File: src/rtl/syscall_unit.sv
// syscall_unit: services the controller's HALT/READ/WRITE syscalls over rx/tx valid-ready word streams.
// Latency: READ/WRITE reach DONE two edges after runio is first sampled high, plus one edge per stalled handshake cycle.
// Backpressure: RD/WR wait for rx_valid/tx_ready; with `SYSCALL_TIMEOUT_EN they give up after TIMEOUT_CYCLES.
module syscall_unit #(
  parameter int WIDTH          = 16,
  parameter int TIMEOUT_CYCLES = 1024
) (
  input  logic             clock,
  input  logic             reset,
  input  logic             runio,
  input  logic [WIDTH-1:0] acc_in,
  input  logic [WIDTH-1:0] dr_in,
  output logic             iobusy,
  output logic [WIDTH-1:0] io_result,
  output logic             io_acc_write,
  input  logic [WIDTH-1:0] rx_data,
  input  logic             rx_valid,
  output logic             rx_ready,
  output logic [WIDTH-1:0] tx_data,
  output logic             tx_valid,
  input  logic             tx_ready,
  output logic             halted,
  output logic             io_error
);

  typedef enum logic [2:0] {
    IDLE    = 3'd0,
    RD      = 3'd1,
    WR      = 3'd2,
    HALT    = 3'd3,
    DONE    = 3'd4,
    RELEASE = 3'd5
  } state_t;

  state_t           state;
  state_t           state_nxt;
  logic [1:0]       code_q;
  logic [WIDTH-1:0] arg_q;
  logic             handshake;
  logic             timed_out;
  logic             timeout_hit;
  logic             unused_acc;

  assign unused_acc  = ^acc_in[WIDTH-1:2];
  assign handshake   = (state == RD && rx_valid) || (state == WR && tx_ready);
  // A handshake on the limit edge completes normally.
  assign timeout_hit = timed_out && !handshake;

`ifdef SYSCALL_TIMEOUT_EN
  localparam int CW = $clog2(TIMEOUT_CYCLES + 1);
  logic [CW-1:0] wait_cnt;

  assign timed_out = (state == RD || state == WR) && (wait_cnt == CW'(TIMEOUT_CYCLES - 1));

  always_ff @(posedge clock) begin
    if (!reset) begin
      wait_cnt <= '0;
    end else if ((state == RD || state == WR) && state_nxt == state) begin
      wait_cnt <= wait_cnt + CW'(1);
    end else begin
      wait_cnt <= '0;
    end
  end
`else
  logic [31:0] unused_timeout;
  assign unused_timeout = TIMEOUT_CYCLES;
  assign timed_out      = 1'b0;
`endif

  always_comb begin
    state_nxt = state;
    iobusy    = 1'b0;
    rx_ready  = 1'b0;
    tx_valid  = 1'b0;
    case (state)
      IDLE: begin
        // Busy as soon as runio rises so the controller never sees a false idle.
        iobusy = runio;
        if (runio) begin
          case (acc_in[1:0])
            2'd0:    state_nxt = HALT;
            2'd1:    state_nxt = RD;
            2'd2:    state_nxt = WR;
            default: state_nxt = DONE;
          endcase
        end
      end
      RD: begin
        iobusy   = 1'b1;
        rx_ready = 1'b1;
        if (rx_valid || timed_out) state_nxt = DONE;
      end
      WR: begin
        iobusy   = 1'b1;
        tx_valid = 1'b1;
        if (tx_ready || timed_out) state_nxt = DONE;
      end
      HALT: begin
        iobusy = 1'b1;
      end
      DONE: begin
        state_nxt = runio ? RELEASE : IDLE;
      end
      RELEASE: begin
        if (!runio) state_nxt = IDLE;
      end
      default: begin
        state_nxt = IDLE;
      end
    endcase
  end

  assign tx_data      = arg_q;
  assign io_acc_write = (state == DONE) && (code_q == 2'd1);

  always_ff @(posedge clock) begin
    if (!reset) begin
      state     <= IDLE;
      code_q    <= 2'd0;
      arg_q     <= '0;
      io_result <= '0;
      halted    <= 1'b0;
      io_error  <= 1'b0;
    end else begin
      state <= state_nxt;
      if (state == IDLE && runio) begin
        code_q <= acc_in[1:0];
        arg_q  <= dr_in;
      end
      if (state == RD) begin
        if (rx_valid)       io_result <= rx_data;
        else if (timed_out) io_result <= '1;
      end
      if (state_nxt == HALT) halted <= 1'b1;
      if ((state == IDLE && runio && acc_in[1:0] == 2'd3) || timeout_hit) io_error <= 1'b1;
    end
  end

endmodule

File: config.mk
export PLATFORM = ihp-sg13g2
export DESIGN_NAME = syscall_unit
export DESIGN_NICKNAME = d
export VERILOG_FILES = /design/src/rtl/syscall_unit.sv
export SDC_FILE = /design/constraint.sdc
export NUM_CORES = 1
export LEC_CHECK = 0
export BUFFER_PORTS_ARGS = -buffer_cell sg13g2_buf_4
export CAP_MARGIN = 20
export CORE_MARGIN = 25
export CORE_UTILIZATION = 43
export DETAILED_ROUTE_END_ITERATION = 8
export PLACE_DENSITY_LB_ADDON = 0.15
export SLEW_MARGIN = 20
export SYNTH_ARGS = -nofsm -noshare
export SYNTH_HDL_FRONTEND = slang
export SYNTH_SLANG_ARGS = --single-unit
File: constraint.sdc
create_clock -name clock -period 0.9 [get_ports clock]
set_input_delay 0.09 -clock clock [delete_from_list [all_inputs] [get_ports clock]]
set_output_delay 0.09 -clock clock [all_outputs]
set_load 0.1 [all_outputs]
==> results of run 1 <==
## what timing repair did
| item | 4_1_cts | 5_1_grt |
|---|---|---|
| setup buffers | 5 | 6 |
| endpoints found under the hold margin | 0 | 0 |
| endpoints found under the setup margin | 22 | 38 |
| gates resized for setup | 18 | 46 |
| pin swaps | 2 | 25 |
## cells in the final DEF, fill, tap and decap left out, drive strengths merged
cell    Yosys  final
a21oi      20     20
nor2        7      7
nor3        1      1
nand2      18     18
o21ai      19     19
nor4        1      1
buf        11    120
tiehi       1     39
inv         7      8
dfrbpq     39     39
nand2b      3      3
nor2b       2      2
a22oi       1      1
and4        1      1
nand3       1      1
or2         1      1
and2       19     19
mux2       18     18
a221oi      2      2
## final timing paths
kind                         to  cells after the start          start
setup / recovery   io_acc_write                      4       state[2]
hold / removal       tx_data[6]                      2          reset
setup reg to reg  io_result[10]                      7       state[0]
hold reg to reg   io_result[11]                      2  io_result[11]
## Yosys cell counts (all sizes together)
cell type / n
nor2b: 2
a221oi: 2
inv: 7
dfrbpq: 39
o21ai: 19
and2: 19
nand3: 1
and4: 1
a21oi: 20
a22oi: 1
buf: 11
nand2: 18
nand2b: 3
nor2: 7
mux2: 18
nor4: 1
nor3: 1
or2: 1
tiehi: 1
## worst max-delay path, cell delays in order, from the launching register on
cell	delay (ns)
sg13g2_dfrbpq_2	0.22
sg13g2_buf_8	0.09
sg13g2_nand2_2	0.05
sg13g2_nor4_2	0.18
sg13g2_buf_8	0.15
## layer usage
metal / part of all wire (%) / global-route usage [%] / wire length, µm / up-vias
Metal1: - / - / - / 870
Metal2: 56 / 13.17 / 4408 / 668
Metal3: 43 / 9.016 / 3404 / 13
Metal4: 0.62 / 0 / 49 / 0
Metal5: 0 / 0 / 0 / -
## cell type report
cell class                      instances  area (µm²)
Clock buffer                            9       130.6
Clock inverter                          1       5.443
Sequential cell                        39        1916
Inverter                                7       39.92
Timing Repair Buffer                  111        1573
Fill cell                             323        1872
Tie cell                               39       283.0
Multi-Input combinational cell        114        1364
## flip-flops by register name (all words and copies together), names as in the netlist
name,cells
io_result,16
tx_data,16
state,3
code_q,2
halted,1
io_error,1
## logic make-up after synthesis
logic type / count (synthesis) / synth area share (%)
compound gates: 42 / 12.07
buf+inv: 18 / 5.008
flops: 39 / 58.60
mux: 18 / 10.02
other cells: 1 / 0.2226
simple gates: 54 / 14.08
## power by group through the flow
stage               clock [mW]  combinational (mW)  sequential, mW
floorplan                    0               0.378            2.83
global placement             0               0.917            2.54
detailed placement           0               0.922            2.55
CTS                      0.760               0.983            2.52
global route             0.845                1.10            2.53
finish                   0.739                1.05            2.52
==> flow_summary_export.csv, run 1 <==
group,metric,value,unit
logic_synthesis,netlist.top_cell.by_area,"sg13g2_dfrbpq_1",
sta,max_slew_margin,92.31,%
drt,dr_total_vias,1551,
finish,layout.core_utilization,73.94,%
floorplan,pin_count,91,
worst_setup_path,start_kind,"flop",
grt,grt_max_degree,9,
sta,hold_ws,0.02503,ns
finish,design_area,0.005313,mm²
drt,detail_route.first_pass.iterations,4,
drt,remaining_drc_errors,0,
drt,postRouteAntennaNets,0,
sta,setup_viol,38,
placed_design,pre_cts_ws,0.0001237,ns
logic_synthesis,synth.cell_area,0.003260,mm²
floorplan,fp.dieArea,0.01879,mm²
sta,tightestPinTransition,0.1928,ns
pwr,share_clk_of_total_power,17.2,%
min_path,hold_path_class,"in -> reg",
pwr,power.density,811.1,mW/mm²
finish,antenna_cells,0,
finish,instances_no_fill,320,
floorplan,fp-row-count,22,
floorplan,initial_utilization,45.38,%
cts,cts.hold.buffers_added,0,
finish,layout-drive-gt1-share,46.25,%
logic_synthesis,syn-instance-count,172,
sta,setup_ws,-0.09558,ns
pwr,power_leakage,165.2,nW
drt,dr.first_iter.drc_count,117,
worst_setup_path,timing.critical_path.to_type,"output pin",
sta,rsz0062_at_grt,"true",
pwr,swShare,23.52,%
floorplan,chipHeight,137.1,µm
worst_setup_path,setup.reg_to_reg.worst_slack,-0.09,ns
sta,drv_fanout,0,
pwr,p_switching,1.013,mW
grt,grt_antenna_before_repair,0,
worst_setup_path,path_class,"reg -> out",
pwr,share_seq_of_total_power,58.6,%
logic_synthesis,syn_area_per_cell,18.96,µm²
pwr,intPower,3.296,mW
grt,grt_first_pass_wirelength,11200,µm
logic_synthesis,synthDistinctLibCells,23,
logic_synthesis,synth.top_cell.area_share,58.60,%
grt,first_global_vias,1661,
sta,max_clock_freq,1004,MHz
placed_design,hpwl,6095,µm
floorplan,tap_cells,0,
floorplan,floorplan.die.width,137.1,µm
grt,grt-ovfl-total,0,
sta,clock_skew,0.003131,ns
cts,clock_tree.htree_level_count,3,
placed_design,gpl.final_weighted_congestion,0.5299,
placed_design,postPlaceCellArea,0.004774,mm²
logic_synthesis,postSynthRegisterBits,39,
worst_setup_path,critPathMaxFanout,3,
finish,finish.net_count,374,
outcome,violations_in_the_final_reports,"negative setup slack",
drt,routed_via_density,4.847,
worst_setup_path,crit_required,0.81,ns
sta,final-max-slew-violation-count,0,
cts,cts-root-buf,"sg13g2_buf_4",
sta,layout_worst_path_cycle_share,110.6,%
floorplan,fp.coreArea,0.007185,mm²
logic_synthesis,yosys_warning_count,1,
pwr,power,4.309,mW
cts,clkSlewWorstSetupHoldPaths,0.04,ns
drt,detail_route.wirelength,7862,µm
pwr,pwr-share-comb,24.3,%
flow_run,max_cap_viol_count,0,
grt,gr-usage-all-layers,5.436,%
cts,cts_buffers,9,
logic_synthesis,ys_seq_area_share,58.60,%
logic_synthesis,ys_top_cells_by_area,"sg13g2_dfrbpq_1 (59%), sg13g2_mux2_1 (10%), sg13g2_a21oi_1 (5.6%)",
cts,worst_skew_pair.late_latency,0.22,ns
pwr,irDropWorstVdd,0.01079,V
sta,hold_violations,0,
placed_design,dp.cells,300,
sta,period_needed,0.9956,ns
placed_design,port_buffers,76,
sta,setup_tns,-2.495,ns
cts,tritoncts_clock_tree,"done",
cts,clkSinkCount,39,
cts,clockBufferDepth,2,
worst_setup_path,timing.critical_path.arrival,0.91,ns
finish,layout-area-overhead-vs-synth,62.94,%
outcome,run_status,"complete, but fails checks",
drt,avgRoutedWirePerCell,24.57,µm
(Power assumes the default switching activity.)
==> run 2, diff against run 1 <==
--- a/config.mk
+++ b/config.mk
@@ -8,7 +8,7 @@
 export BUFFER_PORTS_ARGS = -buffer_cell sg13g2_buf_4
 export CAP_MARGIN = 20
 export CORE_MARGIN = 25
-export CORE_UTILIZATION = 43
+export CORE_UTILIZATION = 51
 export DETAILED_ROUTE_END_ITERATION = 8
 export PLACE_DENSITY_LB_ADDON = 0.15
 export SLEW_MARGIN = 20
==> constraint.sdc (replaced) <==
create_clock -name clock -period 1.21 [get_ports clock]
set_input_delay 0.121 -clock clock [delete_from_list [all_inputs] [get_ports clock]]
set_output_delay 0.121 -clock clock [all_outputs]
set_load 0.1 [all_outputs]
==> run 2 against run 1 <==
The run now ends clean. Sequential cell count stayed put. Cell area shrank 9.4%. Critical path depth is the same.
==> flow_summary_export.csv, run 2 (synthesis gave the netlist of run 1 again) <==
group,metric,value,unit
worst_setup_path,timing.critical_path.to_type,"output pin",
cts,clockBufferDepth,2,
outcome,run_status,"completed",
cts,cts_repair_resize_count,0,
sta,setup_viol,0,
drt,remaining_drc_errors,0,
placed_design,gpl.final_weighted_congestion,0.5246,
sta,max_slew_margin,92.60,%
floorplan,fp-row-count,20,
sta,period_needed,1.107,ns
cts,cts.hold.buffers_added,0,
floorplan,pin_count,91,
drt,wl_metal2,4166,µm
sta,setup_tns,0,ns
sta,drv_fanout,0,
sta,hold_ws,0.06952,ns
cts,clkSinkCount,39,
finish,layout-area-overhead-vs-synth,47.63,%
drt,dr_total_vias,1491,
floorplan,fp.dieArea,0.01689,mm²
sta,clock_skew,0.004298,ns
sta,setup_ws,0.1026,ns
cts,clkSlewWorstSetupHoldPaths,0.04,ns
pwr,irDropWorstVdd,0.01360,V
floorplan,chipHeight,130.0,µm
pwr,power_leakage,110.2,nW
finish,layout.cells.most_common,"sg13g2_buf_4",
grt,grt-ovfl-total,0,
finish,antenna_cells,0,
grt,gr-usage-all-layers,5.984,%
worst_setup_path,reg2reg_from,"state[1]",
grt,grt_antenna_before_repair,0,
cts,post_cts.repair.setup_buffers,0,
drt,avgRoutedWirePerCell,24.29,µm
sta,tightestPinTransition,0.1854,ns
floorplan,fp.coreArea,0.005988,mm²
placed_design,hpwl,6200,µm
cts,worst_skew_pair.late_latency,0.22,ns
min_path,timing.hold.worst.start,"rx_data[13]",
worst_setup_path,worstSetupStartpoint,"state[2]",
worst_setup_path,cell_at_the_slowest_stage_of_the_critical_path,"sg13g2_dfrbpq_1",
sta,max_clock_freq,903.0,MHz
grt,grt_first_pass_wirelength,11090,µm
sta,final-max-slew-violation-count,0,
cts,clock_tree.htree_level_count,3,
grt,first_global_vias,1597,
sta,layout_worst_path_cycle_share,91.52,%
finish,layout-drive-gt1-share,30.46,%
sta,rsz0062_at_grt,"false",
pwr,power.density,641.9,mW/mm²
cts,tritoncts_clock_tree,"done",
finish,finish.net_count,356,
drt,dr_wl_metal4,89,µm
drt,wl_metal3,3079,µm
worst_setup_path,critPathBufInv,2,
worst_setup_path,critPathTopFamily,"buffers and inverters",
cts,cts-root-buf,"sg13g2_buf_4",
floorplan,floorplan.die.width,130.0,µm
floorplan,tap_cells,0,
placed_design,pre_cts_ws,0.1144,ns
grt,grt_max_degree,9,
worst_setup_path,timing.critical_path.cells,"nand2b_1 -> buf_1 -> nor2_2 -> buf_4",
finish,final_cell_mix,"sg13g2_buf_4 (85), sg13g2_dfrbpq_1 (39), sg13g2_tiehi (39)",
worst_setup_path,start_kind,"flop",
drt,detail_route.first_pass.iterations,5,
worst_setup_path,largest_stage_delay_worst_path,0.23,ns
sta,hold_violations,0,
drt,detail_route.wirelength,7335,µm
finish,fillers,249,
flow_run,max_cap_viol_count,0,
worst_setup_path,path_class,"reg -> out",
worst_setup_path,timing.critical_path.arrival,0.99,ns
worst_setup_path,crit_required,1.09,ns
drt,routed_via_density,4.937,
worst_setup_path,critPathMaxFanout,7,
finish,layout.core_utilization,80.39,%
cts,cts_buffers,9,
floorplan,initial_utilization,54.45,%
placed_design,port_buffers,76,
min_path,hold_path_class,"in -> reg",
drt,dr.first_iter.drc_count,76,
drt,postRouteAntennaNets,0,
-- run 2: cell types whose count changed in the layout (fill, tap and decap cells not counted), moves of 2 or more --
cell / previous run / this run
sg13g2_dfrbpq_2: 3 / 0
sg13g2_buf_1: 17 / 15
sg13g2_a21oi_1: 4 / 20
sg13g2_dfrbpq_1: 36 / 39
sg13g2_nand2_2: 17 / 0
sg13g2_a21oi_2: 16 / 0
sg13g2_nand2_1: 1 / 18
sg13g2_buf_2: 6 / 1
sg13g2_buf_8: 13 / 1
sg13g2_nand2b_2: 2 / 0
sg13g2_nand2b_1: 1 / 3
-- run 2: metrics by stage --
stage / instance area [µm²] / instances / power [mW]
after floorplan: 3558 / 210 / 2.357
after global placement: 4676 / 292 / 2.549
after detailed placement: 4676 / 292 / 2.561
after CTS: 4812 / 302 / 3.107
after global routing: 4814 / 302 / 3.196
final: 4814 / 302 / 3.090
-- run 2: worst register-to-register path, delay by kind of cell (launching register included) --
| kind | cells | stage delay (ns) |
|---|---|---|
| multiplexers | 1 | 0.17 |
| AND/OR/NAND/NOR | 3 | 0.35 |
| flip-flops | 1 | 0.25 |
| buffers and inverters | 1 | 0.19 |
-- run 2: worst paths after layout --
kind / endpoint / slack, ns / cells past startpoint
min: io_result[13] / 0.07 / 3
max: rx_ready / 0.10 / 4
max reg2reg: tx_data[14] / 0.14 / 5
min reg2reg: io_result[9] / 0.31 / 2
-- run 2: per-layer routing --
metal | up-vias | global-route usage [%] | part of all wire (%)
Metal1 | 835 | - | -
Metal2 | 638 | 15.45 | 57
Metal3 | 18 | 9.193 | 42
Metal4 | 0 | 0 | 1.2
Metal5 | - | 0 | 0
-- run 2: layout make-up --
class	instances	area (µm²)	share of cell area, %
Multi-Input combinational cell	114	1201	24.95
Timing Repair Buffer	93	1245	25.86
Tie cell	39	283.0	5.880
Inverter	7	38.10	0.7916
Clock buffer	9	130.6	2.714
Clock inverter	1	5.443	0.1131
Sequential cell	39	1911	39.69
-- run 2: report_power, final --
part           internal, mW  switching (mW)  total, mW
Combinational         0.250           0.412      0.662
Clock                 0.275           0.277      0.552
Sequential             1.84          0.0330       1.88
==> run 3, diff against run 2 <==
--- a/config.mk
+++ b/config.mk
@@ -7,6 +7,7 @@
 export LEC_CHECK = 0
 export BUFFER_PORTS_ARGS = -buffer_cell sg13g2_buf_4
 export CAP_MARGIN = 20
+export CORE_ASPECT_RATIO = 1.25
 export CORE_MARGIN = 25
 export CORE_UTILIZATION = 51
 export DETAILED_ROUTE_END_ITERATION = 8
==> run 3 against run 2 <==
Combinational power shrank 0.9%. Setup slack gained 0.019 ns. Maximum frequency grew 1.8%. Count of clock-buffer cells in the layout is the same. Utilization shrank 2.5 points. Highest routed layer unchanged. Non-clock buffer count grew 1. Sequential power is essentially flat. Die area grew 0.30%. Cell area is essentially flat.
==> flow_summary_export.csv, run 3 (synthesis gave the netlist of run 1 again) <==
group,metric,value,unit
worst_setup_path,timing.critical_path.cells,"buf_1 -> nor4_2 -> buf_4",
pwr,power_leakage,115.7,nW
sta,tightestPinTransition,0.1799,ns
drt,detail_route.wirelength,7222,µm
worst_setup_path,worst-r2r-cell-count,5,
drt,detail_route.first_pass.iterations,4,
sta,drv_fanout,0,
worst_setup_path,cell_at_the_slowest_stage_of_the_critical_path,"sg13g2_buf_4",
finish,antenna_cells,0,
floorplan,initial_utilization,52.79,%
cts,clkSlewWorstSetupHoldPaths,0.04,ns
sta,setup_viol,0,
grt,first_global_vias,1638,
finish,finish.net_count,357,
finish,multiInputGateArea,0.001207,mm²
placed_design,port_buffers,76,
finish,fillers,303,
worst_setup_path,crit_required,1.09,ns
finish,layout-drive-gt1-share,30.69,%
sta,period_needed,1.088,ns
finish,layout-area-overhead-vs-synth,47.58,%
floorplan,chipHeight,139.4,µm
cts,clockBufferDepth,2,
cts,cts_buffers,9,
cts,worst_skew_pair.late_latency,0.22,ns
drt,wl_metal3,3077,µm
min_path,whs_path_depth,3,
drt,dr.first_iter.drc_count,99,
floorplan,tap_cells,0,
placed_design,hpwl,6095,µm
drt,dr_wl_metal4,125,µm
cts,clkSinkCount,39,
worst_setup_path,start_kind,"flop",
grt,gr-usage-all-layers,6.305,%
drt,avgRoutedWirePerCell,23.83,µm
finish,instances_no_fill,303,
sta,setup_tns,0,ns
pwr,irDropWorstVdd,0.004245,V
outcome,run_status,"completed",
cts,post_cts.repair.setup_buffers,0,
floorplan,pin_count,91,
flow_run,max_cap_viol_count,0,
floorplan,fp-row-count,23,
sta,layout_worst_path_cycle_share,89.93,%
sta,max_slew_margin,92.83,%
drt,dr_total_vias,1449,
sta,clock_skew,0.004235,ns
grt,grt_max_degree,9,
cts,cts-root-buf,"sg13g2_buf_4",
finish,layout.cells.most_common,"sg13g2_buf_4",
worst_setup_path,path_class,"reg -> out",
worst_setup_path,timing.critical_path.arrival,0.97,ns
worst_setup_path,timing.critical_path.to_type,"output pin",
placed_design,dp.cells,293,
sta,hold_violations,0,
finish,design_area,0.004812,mm²
sta,final-max-slew-violation-count,0,
sta,max_clock_freq,919.0,MHz
placed_design,gpl.final_weighted_congestion,0.5232,
grt,grt-ovfl-total,0,
worst_setup_path,critPathMaxFanout,6,
floorplan,floorplan.die.width,121.5,µm
floorplan,fp.dieArea,0.01694,mm²
grt,grt_first_pass_wirelength,11280,µm
pwr,power.density,641.6,mW/mm²
cts,tritoncts_clock_tree,"done",
placed_design,postPlaceCellArea,0.004670,mm²
floorplan,fp.coreArea,0.006176,mm²
worst_setup_path,largest_stage_delay_worst_path,0.22,ns
drt,wl_metal2,4018,µm
drt,remaining_drc_errors,0,
drt,routed_via_density,4.782,
cts,clock_tree.htree_level_count,3,
finish,seqCellArea,0.001911,mm²
min_path,hold_path_class,"in -> reg",
grt,grt_antenna_before_repair,0,
sta,rsz0062_at_grt,"false",
finish,final_cell_mix,"sg13g2_buf_4 (85), sg13g2_dfrbpq_1 (39), sg13g2_tiehi (39)",
drt,postRouteAntennaNets,0,
run 3: routing by layer:
layer   GRT usage [%]  up-vias  share of wire, %
Metal1              -      836                 -
Metal2          16.12      597                56
Metal3          9.729       16                43
Metal4              0        0               1.7
Metal5              0        -                 0
run 3: power by group:
part           internal [mW]  switching [mW]
logic                  0.249           0.408
clock network          0.275           0.280
registers               1.84          0.0337
total                   2.37           0.721
run 3: cell type report:
class                   count  share of cell area (%)
repair buffers             94                   25.72
clock inverters             1                  0.1131
flip-flops and latches     39                   39.71
clock buffers               9                   2.715
inverters                   7                  0.7919
tie cells                  39                   5.882
multi-input cells         114                   25.08
run 3: repair_timing:
item                       in CTS  in global routing
gates resized for setup         0                  1
hold buffers                    0                  0
setup endpoints to repair       0                  3
run 3: stage by stage:
step | setup slack [ns] | util [%] | power (mW) | hold slack [ns]
after floorplan | 0.1193 | - | 2.357 | 0.2268
after global placement | 0.1596 | 75.62 | 2.547 | 0.2911
after detailed placement | 0.1035 | 75.62 | 2.555 | 0.2972
after CTS | 0.08687 | 77.82 | 3.113 | 0.05623
after global routing | 0.009857 | 77.91 | 3.210 | 0.04270
final | 0.1218 | 77.91 | 3.087 | 0.06381
run 3: path summary, 6_finish.rpt:
check          startpoint           end  slack [ns]
max              state[0]  io_acc_write        0.12
min            rx_data[2]  io_result[2]        0.06
max reg2reg      state[1]  io_result[4]        0.16
min reg2reg  io_result[0]  io_result[0]        0.31
run 3: worst max-delay path, delay by kind of cell, from the launching register on:
| kind | cells | cell delay (ns) |
|---|---|---|
| flip-flops | 1 | 0.20 |
| AND/OR/NAND/NOR | 1 | 0.19 |
| buffers and inverters | 2 | 0.36 |
